`src/rtl/servo_pwm_decoder.sv`:
```
// servo_pwm_decoder: measures the high time of a servo PWM line in clk_en
// ticks and maps it back to a servo direction (UP / DOWN / STAY).
// Nominal on-times and direction codes normally come from the motors header.
// The fallbacks below apply when that header has not been included.
// Optional feature macro: SERVO_PWM_DEC_FILTER_EN. When it is defined, a
// direction is only reported after two consecutive pulses decode to the same
// class.

`ifndef SERVO_PWM_BITS
`define SERVO_PWM_BITS 8
`endif
`ifndef SERVO_PWM_UP
`define SERVO_PWM_UP 200
`endif
`ifndef SERVO_PWM_DOWN
`define SERVO_PWM_DOWN 100
`endif
`ifndef SERVO_PWM_CENTER
`define SERVO_PWM_CENTER 150
`endif
`ifndef SERVO_DIR_STAY
`define SERVO_DIR_STAY 2'd0
`endif
`ifndef SERVO_DIR_UP
`define SERVO_DIR_UP 2'd1
`endif
`ifndef SERVO_DIR_DOWN
`define SERVO_DIR_DOWN 2'd2
`endif

module servo_pwm_decoder #(
  parameter int TOLERANCE     = 8,
  parameter int TIMEOUT_TICKS = 65535
) (
  input  logic                        clk,
  input  logic                        reset,
  input  logic                        clk_en,
  input  logic                        pwm_in,
  output logic [`SERVO_PWM_BITS-1:0]  on_time,
  output logic [1:0]                  dir,
  output logic                        valid,
  output logic                        unknown,
  output logic                        timeout
);

  localparam int PW = `SERVO_PWM_BITS;
  localparam int TW = $clog2(TIMEOUT_TICKS + 1);

  localparam logic [PW-1:0] UP_NOM     = PW'(`SERVO_PWM_UP);
  localparam logic [PW-1:0] DOWN_NOM   = PW'(`SERVO_PWM_DOWN);
  localparam logic [PW-1:0] CENTER_NOM = PW'(`SERVO_PWM_CENTER);
  localparam logic [PW-1:0] CNT_MAX    = '1;

  localparam logic [TW-1:0] T_MAX    = TW'(TIMEOUT_TICKS);
  localparam logic [TW-1:0] T_MAX_M1 = TW'(TIMEOUT_TICKS - 1);

  localparam logic [1:0] DIR_STAY = `SERVO_DIR_STAY;
  localparam logic [1:0] DIR_UP   = `SERVO_DIR_UP;
  localparam logic [1:0] DIR_DOWN = `SERVO_DIR_DOWN;

  localparam logic [1:0] SYNC = 2'd0;
  localparam logic [1:0] LOW  = 2'd1;
  localparam logic [1:0] HIGH = 2'd2;

  logic [1:0]    sync_q;
  logic          lvl;
  logic          prev;
  logic          rise;
  logic          fall;
  logic [1:0]    state;
  logic [PW-1:0] cnt;
  logic [TW-1:0] tcnt;
  logic          match;
  logic [1:0]    cls;

`ifdef SERVO_PWM_DEC_FILTER_EN
  logic          hist_valid;
  logic [1:0]    hist_cls;
`endif

  // Distance check done one bit wider and signed so a short pulse never wraps
  // around into a false match with a large nominal value.
  function automatic logic near(input logic [PW-1:0] a, input logic [PW-1:0] b);
    logic signed [PW:0] d;
    d = $signed({1'b0, a}) - $signed({1'b0, b});
    if (d < 0) d = -d;
    return d <= $signed((PW+1)'(TOLERANCE));
  endfunction

  assign lvl  = sync_q[1];
  assign rise = lvl & ~prev;
  assign fall = ~lvl & prev;

  // Two-flop synchronizer for the asynchronous PWM line, runs every clk.
  always_ff @(posedge clk or posedge reset) begin
    if (reset) sync_q <= 2'b00;
    else       sync_q <= {sync_q[0], pwm_in};
  end

  // Classify the current count; UP is checked first, then DOWN, then CENTER.
  always_comb begin
    match = 1'b1;
    cls   = DIR_STAY;
    if (near(cnt, UP_NOM))          cls = DIR_UP;
    else if (near(cnt, DOWN_NOM))   cls = DIR_DOWN;
    else if (near(cnt, CENTER_NOM)) cls = DIR_STAY;
    else                            match = 1'b0;
  end

  // Edge tracking, pulse measurement FSM, timeout watchdog and output update.
  always_ff @(posedge clk or posedge reset) begin
    if (reset) begin
      prev       <= 1'b0;
      state      <= SYNC;
      cnt        <= '0;
      tcnt       <= '0;
      on_time    <= '0;
      dir        <= DIR_STAY;
      valid      <= 1'b0;
      unknown    <= 1'b0;
      timeout    <= 1'b0;
`ifdef SERVO_PWM_DEC_FILTER_EN
      hist_valid <= 1'b0;
      hist_cls   <= DIR_STAY;
`endif
    end else begin
      valid   <= 1'b0;
      unknown <= 1'b0;
      if (clk_en) begin
        prev <= lvl;

        if (rise) begin
          tcnt <= '0;
        end else if (tcnt == T_MAX_M1) begin
          tcnt    <= T_MAX;
          timeout <= 1'b1;
          dir     <= DIR_STAY;
        end else if (tcnt != T_MAX) begin
          tcnt <= tcnt + 1'b1;
        end

        case (state)
          SYNC: begin
            if (!lvl) state <= LOW;
          end
          LOW: begin
            if (rise) begin
              cnt   <= {{(PW-1){1'b0}}, 1'b1};
              state <= HIGH;
            end
          end
          HIGH: begin
            if (lvl) begin
              if (cnt == CNT_MAX) begin
                state   <= SYNC;
                unknown <= 1'b1;
`ifdef SERVO_PWM_DEC_FILTER_EN
                hist_valid <= 1'b0;
`endif
              end else begin
                cnt <= cnt + 1'b1;
              end
            end else if (fall) begin
              state <= LOW;
              if (match) begin
`ifdef SERVO_PWM_DEC_FILTER_EN
                hist_valid <= 1'b1;
                hist_cls   <= cls;
                if (hist_valid && hist_cls == cls) begin
                  on_time <= cnt;
                  dir     <= cls;
                  valid   <= 1'b1;
                  timeout <= 1'b0;
                end
`else
                on_time <= cnt;
                dir     <= cls;
                valid   <= 1'b1;
                timeout <= 1'b0;
`endif
              end else begin
                unknown <= 1'b1;
`ifdef SERVO_PWM_DEC_FILTER_EN
                hist_valid <= 1'b0;
`endif
              end
            end
          end
          default: state <= SYNC;
        endcase
      end
    end
  end

endmodule

```
`config.mk`:
```
export PLATFORM = asap7
export DESIGN_NAME = servo_pwm_decoder
export DESIGN_NICKNAME = d
export VERILOG_FILES = /design/src/rtl/servo_pwm_decoder.sv
export SDC_FILE = /design/constraint.sdc
export NUM_CORES = 1
export LEC_CHECK = 0
export ABC_AREA = 0
export ABC_CLOCK_PERIOD_IN_PS = 400
export BUFFER_PORTS_ARGS = -buffer_cell BUFx4_ASAP7_75t_R
export CAP_MARGIN = 20
export CORE_ASPECT_RATIO = 0.9
export CORE_UTILIZATION = 47
export CORNER = TC
export CTS_CLUSTER_SIZE = 16
export DETAILED_ROUTE_END_ITERATION = 8
export PLACE_DENSITY = 0.7
export SYNTH_ARGS = -nofsm -noshare
export SYNTH_HDL_FRONTEND = slang
export SYNTH_SLANG_ARGS = --single-unit
```
`constraint.sdc`:
```
# times in ps, capacitances in fF
create_clock -name clk -period 400 [get_ports clk]
set_clock_uncertainty 15 [all_clocks]
set_input_delay 80 -clock clk [delete_from_list [all_inputs] [get_ports clk]]
set_output_delay 80 -clock clk [all_outputs]
set_load 1 [all_outputs]
```
==> results of run 1 <==
stage by stage:
step           area [um2]  hold WS, ps
6_report             41.8         7.56
3_5_place_dp         41.0         32.4
3_3_place_gp         41.0         32.1
5_1_grt              41.8         1.95
2_1_floorplan        39.2         31.6
4_1_cts              41.8         5.30
final cells by class:
cell class,instances,area share (%)
well taps,62,4.32
inverters,32,3.45
flip-flops and latches,42,38.1
repair buffers,19,4.67
clock buffers,5,0.871
multi-input cells,171,43.0
tie cells,42,4.39
clock inverters,3,1.19
worst paths after layout:
path | from | endpoint | depth (start not counted)
max | cnt[6] | on_time[6] | 6
min | pwm_in | sync_q[0] | 1
max reg2reg | cnt[6] | on_time[6] | 6
min reg2reg | sync_q[0] | sync_q[1] | 1
max in group asynchronous | reset | cnt[3] | 3
min in group asynchronous | reset | on_time[7] | 3
power by group:
group	switching [mW]	internal, mW	total [mW]	leakage (nW)
clock network	0.0469	0.0172	0.0641	0.688
registers	0.0241	0.0977	0.122	6.33
logic	0.0278	0.0256	0.0534	24.7
total	0.0987	0.141	0.239	31.7
flip-flops by register name, indices dropped and copies added, names as in the netlist:
register	count
sync_q	2
unknown	1
tcnt	16
cnt	8
dir	2
valid	1
on_time	8
state	2
timeout	1
prev	1
worst max-delay path, stage by stage, from the launching register on:
cell         delay [ps]
DFFASRHQNx1          99
INVx1                28
AO221x1              35
AOI211x1             43
BUFx6f               41
OR4x2                45
OA211x2              39
cell usage after synthesis, types with 2 or more instances:
library cell and n:
AND2x2 14, AND3x1 11, AND4x1 9, AND5x1 2
AO21x1 15, AO221x1 2, AO32x1 2, AOI211x1 2
AOI21x1 4, AOI22x1 8, BUFx2 8, BUFx3 3
BUFx6f 6, DFFASRHQNx1 42, INVx1 30, NAND2x1 17
NAND3x1 2, NOR2x1 6, OA211x2 8, OA21x2 7
OAI21x1 14, OR2x2 4, OR3x1 17, OR4x1 7
OR4x2 7, OR5x1 4, OR5x2 2, XOR2x2 4
routing by layer:
layer	wire, um	GRT usage, %	up-vias
M7	0	0	-
M6	0	0	0
M5	9	1.60	0
M4	42	1.57	11
M3	286	11.7	109
M2	279	16.2	1471
M1	-	-	988
kinds of logic (layout without fill, tap and decap cells):
| kind of cell | Yosys count | count (layout) |
|---|---|---|
| buffers and inverters | 50 | 59 |
| other | 1 | 42 |
| AND/OR/NAND/NOR | 103 | 103 |
| AO/OA/AOI/OAI | 63 | 63 |
| flip-flops | 42 | 42 |
| XOR/XNOR | 5 | 5 |
==> qor.yml, run 1 <==
crit_path_start_kind: "flop"
routedWlPerCell_um: 1.64
hold_buffers: 0
first_global_vias: 2230
worstPathArrival_ps: 391
post_synth_fa_ha_maj_area_fraction_pct: 0
fin_tns_setup_ps: 0
fp-row-count: 31
wl_um: 618
timing.fmax_mhz: 2840
yosysUniqueCellTypes: 35
routabilityCongestion: 0.563
end_kind: "flop"
syn_area_um2: 37.4
grt_max_degree: 43
grt_pass1_wl_mm: 1.03
post-place-ws_ps: 45.0
crit_required_ps: 439
hold_viol: 0
antenna_cells: 0
final_cell_mix: "DFFASRHQNx1 (42), TIEHIx1 (42), INVx1 (30)"
utilization_pct: 53.5
synth_top_cell_by_area: "DFFASRHQNx1"
synth_flop_cell: "DFFASRHQNx1"
rsz0062_at_grt: "no"
critical_path_class: "reg2reg"
drive_above_1_share_pct: 24.8
cts_setup_buffers: 0
cp_max_fo: 14
clock_latency_ps: 59
fin_crit_sh_pct: 88.1
drv_slew: 0
cts_tree: "done"
seqCellArea_um2: 15.9
numCtsBuffers: 5
yosysTopAreaCellShare_pct: 42.6
grt_use_total_pct: 6.35
htree_levels: 2
ys_ff_latch: 42
p_leak_nw: 31.7
fin_ws_ps: 47.5
dpl.hpwl_um: 435
synth-simple-area-share_pct: 26.4
synth_area_leaders: "DFFASRHQNx1 (43%), OAI21x1 (4.4%), NAND2x1 (4.0%)"
synth_xor_area_share_pct: 2.14
area_growth_pct: 11.9
syn_inst: 264
dr.pass1.iters: 4
multiInputGateArea_um2: 18.0
synth_comb_area_leader: "simple AND/OR/NAND/NOR gates"
synth-compound-area-share_pct: 19.6
fin_cells: 376
ir_drop_v: 0.00171
total_power_uw: 239
grt_overflow_total: 0
post_drt_via_cell_ratio: 6.86
io_pins: 17
path_clk_slew_ps: 44
first_iter_violations: 72
cap_violations: 0
drc_errors: 0
root_buffer: "BUFx2"
yosysWarnings: 1
finalCriticalPeriod_ps: 352
core-area_um2: 78.2
async_flop_share_pct: 100
n_fill_cell: 433
die_x_um: 11.4
worstMarginPinSlew_ps: 139
finalSetupViolations: 0
r2r_slack_ps: 48
die_area_um2: 119
clock_path_buffers: 2
worstHoldPathType: "in2reg"
start_util_pct: 47.8
status: "complete, no violations"
ant_nets: 0
io_buffers: 16
power_density_nw_per_um2: 5720
final_nets: 317
max_slew_margin_pct: 56.7
placedCellCount: 368
cts_resized: 0
vias: 2579
die_h_um: 10.5
avgSynthCellArea_um2: 0.142
cts_sinks: 42
ys_seq_area_share_pct: 42.6
Note: power is estimated with default switching activity, not from simulation.
==> inputs of run 2 (changes only) <==
Settings changed: ABC_AREA 0 to 1.
==> qor.yml, run 2 <==
status: "complete, no violations"
die_x_um: 12.2
cts_tree: "done"
io_buffers: 16
start_util_pct: 48.7
grt.busiest_layer: "M2"
syn_inst: 328
finalSetupViolations: 0
clock_latency_ps: 56
postPlaceCellArea_um2: 47.7
synth_top_cell_by_area: "DFFASRHQNx1"
syn_area_um2: 43.8
use_m3_pct: 12.8
die_area_um2: 136
root_buffer: "BUFx2"
grt_max_degree: 43
fp-row-count: 33
async_flop_share_pct: 100
placedCellCount: 441
timing.fmax_mhz: 2750
htree_levels: 2
drive_above_1_share_pct: 22.2
area_growth_pct: 11.0
hold_end: "sync_q[0]"
ys_seq_area_share_pct: 36.4
crit_required_ps: 422
cp_max_fo: 11
ys_ff_latch: 42
drc_errors: 0
regToRegStartpoint: "cnt[2]"
cts_resized: 0
hold_path_depth: 1
n_fill_cell: 504
max_slew_margin_pct: 60.7
synth_flop_cell: "DFFASRHQNx1"
wl_um: 669
hold_buffers: 0
total_power_uw: 381
reg_top3: "tcnt: 16 flops, cnt: 8 flops, on_time: 8 flops"
ir_drop_v: 0.00234
worstMarginPinSlew_ps: 126
first_global_vias: 2527
holdCritStartpoint: "pwm_in"
grt_pass1_wl_mm: 1.17
grt_overflow_total: 0
cts_setup_buffers: 0
synth_area_leaders: "DFFASRHQNx1 (36%), OAI21x1 (8.0%), NOR2x1 (7.4%)"
dpl.hpwl_um: 516
worstPathArrival_ps: 386
power_density_nw_per_um2: 7840
yosysUniqueCellTypes: 31
yosysMostFrequentCell: "INVx1"
dr.pass1.iters: 2
first_iter_violations: 59
ant_nets: 0
dr_wl_m3_um: 321
top_register: "tcnt"
grt_use_m4_pct: 1.76
io_pins: 17
vias: 2768
r2r_slack_ps: 36
ys_top_cells_by_count: "INVx1 (49), DFFASRHQNx1 (42), NOR2x1 (37)"
crit_path_start_kind: "flop"
fin_cells: 449
wl_m4_um: 53
routabilityCongestion: 0.612
p_leak_nw: 35.4
wl_m2_um: 286
r2r_end: "on_time[5]"
m2_usage_pct: 15.6
yosysWarnings: 1
die_h_um: 11.2
avgSynthCellArea_um2: 0.134
final_cell_mix: "INVx1 (49), DFFASRHQNx1 (42), TIEHIx1 (42)"
largest_reg_flops: 16
end_kind: "flop"
hold_viol: 0
drv_slew: 0
cap_violations: 0
cts_sinks: 42
numCtsBuffers: 5
fin_tns_setup_ps: 0
path_clk_slew_ps: 38
worstHoldPathType: "in2reg"
post_drt_via_cell_ratio: 6.16
fin_crit_sh_pct: 90.9
final_common_cell: "INVx1"
reg2reg_depth: 9
fin_area_um2: 48.6
core-area_um2: 90.0
finalCriticalPeriod_ps: 364
antenna_cells: 0
routedWlPerCell_um: 1.49
grt_use_total_pct: 6.43
critical_path_class: "reg2reg"
final_nets: 386
rsz0062_at_grt: "no"
clock_path_buffers: 2
yosysTopAreaCellShare_pct: 36.4
## run 2: cell types whose count changed in the layout (fill, tap and decap cells not counted), sizes merged, moves of 12 or more
cell	before	now
OR4	14	2
OAI21	14	30
INV	34	54
OR3	17	3
NAND2	17	35
NAND3	2	17
NOR2	6	43
AOI21	4	18
## run 2: power by group
group,internal (mW),switching (mW),leakage (nW)
Sequential,0.111,0.0360,6.41
Combinational,0.0627,0.0949,27.9
Clock,0.0347,0.0417,1.03
Total,0.208,0.173,35.4
## run 2: worst max path at each step
stage / startpoint / slack (ps) / cells past startpoint / endpoint
CTS: cnt[2] / 33 / 9 / on_time[5]
floorplan: tcnt[8] / 95 / 8 / tcnt[3]
finish: cnt[2] / 36 / 9 / on_time[5]
global route: cnt[2] / 21 / 9 / on_time[5]
global placement: cnt[2] / 45 / 9 / timeout
detailed placement: cnt[2] / 37 / 9 / timeout
## run 2: cells by family (layout without fill, tap and decap cells)
family                 Yosys count  after routing  synth area share (%)
AND/OR/NAND/NOR                131            131                  32.1
other                            1             42                0.0999
flip-flops                      42             42                  36.4
buffers and inverters           68             82                  9.62
XOR/XNOR                         4              4                  1.46
AO/OA/AOI/OAI                   82             82                  20.4
## run 2: worst max-delay path, cell delays in order (launching register included)
cell and delay, ps:
DFFASRHQNx1 105, AOI21x1 44, INVx2 18, NAND2x1 15, NOR2x1 21, INVx2 13
OAI21x1 12, OAI21x1 55, OAI21x1 27, NAND2x2 18
## run 2: through the flow
| stage | hold WS, ps | util (%) | worst slack [ps] |
|---|---|---|---|
| CTS | 8.31 | 54.0 | 33.1 |
| finish | 11.5 | 54.0 | 36.3 |
| global route | 4.80 | 54.0 | 21.2 |
| global placement | 32.0 | 53.1 | 44.6 |
| detailed placement | 32.5 | 53.1 | 37.0 |
| floorplan | 31.6 | - | 95.4 |
## run 2: per-layer routing
metal  part of all wire [%]  up-vias
M7                        0        -
M6                        0        0
M5                      1.0        0
M4                      7.9        7
M3                       48      110
M2                       43     1544
M1                        -     1107
## run 2: cell type report
cell class                 count  area, um2  area share (%)
tie                           42       1.84            3.78
sequential                    42       15.9            32.8
clock buffer                   7      0.773            1.59
inverter                      53       2.38            4.89
timing repair buffer          21       2.07            4.26
multi-input combinational    217       23.6            48.6
clock inverter                 1     0.0729           0.150
tap                           66       1.92            3.96
==> inputs of run 3 (changes only) <==
Settings changed: CORE_ASPECT_RATIO 0.9 to 1.75, RECOVER_POWER set to 25.
==> qor.yml, run 3 (synthesized netlist as in run 2, its figures left out) <==
cap_violations: 0
numCtsBuffers: 5
hold_path_depth: 1
worstPathArrival_ps: 383
dpl.hpwl_um: 599
postPlaceCellArea_um2: 48.7
r2r_slack_ps: 41
p_sw_uw: 171
grt_pass1_wl_mm: 1.28
cts_setup_buffers: 0
fin_crit_sh_pct: 89.8
ir_drop_v: 0.00292
fin_area_um2: 49.3
finalSetupViolations: 0
die_x_um: 9.30
largest_reg_flops: 16
post_drt_via_cell_ratio: 5.74
cpLargestDelayFamily: "simple AND/OR/NAND/NOR gates"
htree_levels: 2
antenna_cells: 0
regToRegStartpoint: "cnt[1]"
final_common_cell: "INVx1"
dr_wl_m3_um: 471
status: "complete, no violations"
holdCritStartpoint: "pwm_in"
final_cell_mix: "INVx1 (49), DFFASRHQNx1 (42), TIEHIx1 (42)"
seqCellArea_um2: 15.9
total_power_uw: 378
root_buffer: "BUFx4"
crit_path_start_kind: "flop"
crit_slowest_cell: "DFFASRHQNx1"
drv_slew: 0
n_fill_cell: 551
cp_cell_sequence: "NAND2x1, INVx1, OAI21x1, NOR2x1, INVx2, OAI21x1, OAI21x1, NOR2x1, NOR2x1"
path_clk_slew_ps: 23
die_h_um: 14.8
grt_use_total_pct: 7.33
fin_ws_ps: 40.7
wl_m2_um: 227
clkPwrFrac_pct: 18.1
finalCriticalPeriod_ps: 359
hold_buffers: 0
drc_errors: 0
io_pins: 17
clock_latency_ps: 56
power.internal_uw: 207
fin_cells: 476
end_kind: "flop"
reg_top3: "tcnt: 16 flops, cnt: 8 flops, on_time: 8 flops"
worstMarginPinSlew_ps: 205
dr.pass1.iters: 3
fin_tns_setup_ps: 0
power_density_nw_per_um2: 7670
crit_path_max_incr_delay_ps: 95
cts_resized: 0
placedCellCount: 470
clock_path_buffers: 2
area_growth_pct: 12.6
rsz0062_at_grt: "no"
reg2reg_depth: 9
p_seq_share_pct: 38.2
drive_above_1_share_pct: 22.0
top_layer: "M5"
crit_required_ps: 424
critPathBufInv: 2
vias: 2732
first_iter_violations: 31
r2r_end: "timeout"
wl_m4_um: 27
cts_tree: "done"
die_area_um2: 137
core-area_um2: 91.8
critical_path_class: "reg2reg"
top_register: "tcnt"
cts_sinks: 42
swShare_pct: 45.3
start_util_pct: 47.7
multiInputGateArea_um2: 23.6
p_leak_nw: 35.3
combinationalPowerShare_pct: 43.7
max_slew_margin_pct: 35.9
io_buffers: 16
post-place-ws_ps: 44.1
first_global_vias: 2749
worstHoldPathType: "in2reg"
hold_viol: 0
grt_max_degree: 43
final_nets: 387
routabilityCongestion: 0.564
timing.fmax_mhz: 2780
ant_nets: 0
routedWlPerCell_um: 1.57
grt_overflow_total: 0
fp-row-count: 47
cp_max_fo: 11
hold_end: "sync_q[0]"
wl_um: 746
[run 3: how the worst max path moves through the flow]
stage                       start  endpoint  cells after the start
after global routing       cnt[1]   timeout                      9
after floorplan           tcnt[8]   tcnt[3]                      8
after detailed placement   cnt[1]   timeout                      9
after global placement     cnt[1]   timeout                      9
after CTS                  cnt[1]   timeout                      9
final                      cnt[1]   timeout                      9
[run 3: area by class of cell]
| type | count | share of cell area, % |
|---|---|---|
| Sequential cell | 42 | 32.3 |
| Tie cell | 42 | 3.72 |
| Multi-Input combinational cell | 217 | 47.9 |
| Timing Repair Buffer | 22 | 4.35 |
| Tap cell | 94 | 5.56 |
| Inverter | 53 | 4.82 |
| Clock buffer | 6 | 1.39 |
[run 3: per-stage QoR]
step / util (%) / hold slack (ps)
detailed placement: 53.0 / 32.5
floorplan: - / 31.6
global placement: 53.0 / 31.9
CTS: 53.7 / 13.7
global route: 53.7 / 11.5
finish: 53.7 / 15.0
[run 3: per-layer routing]
metal / up-vias / GRT usage, %
M7: - / 0
M6: 0 / 0
M5: 0 / 2.12
M4: 15 / 1.33
M3: 71 / 18.6
M2: 1539 / 12.9
M1: 1107 / -
[run 3: power groups by stage]
stage | sequential (mW) | combinational (mW) | clock (mW)
floorplan | 0.128 | 0.181 | 0
global placement | 0.147 | 0.164 | 0
detailed placement | 0.147 | 0.165 | 0
CTS | 0.145 | 0.166 | 0.0705
global route | 0.147 | 0.174 | 0.0731
finish | 0.145 | 0.165 | 0.0684
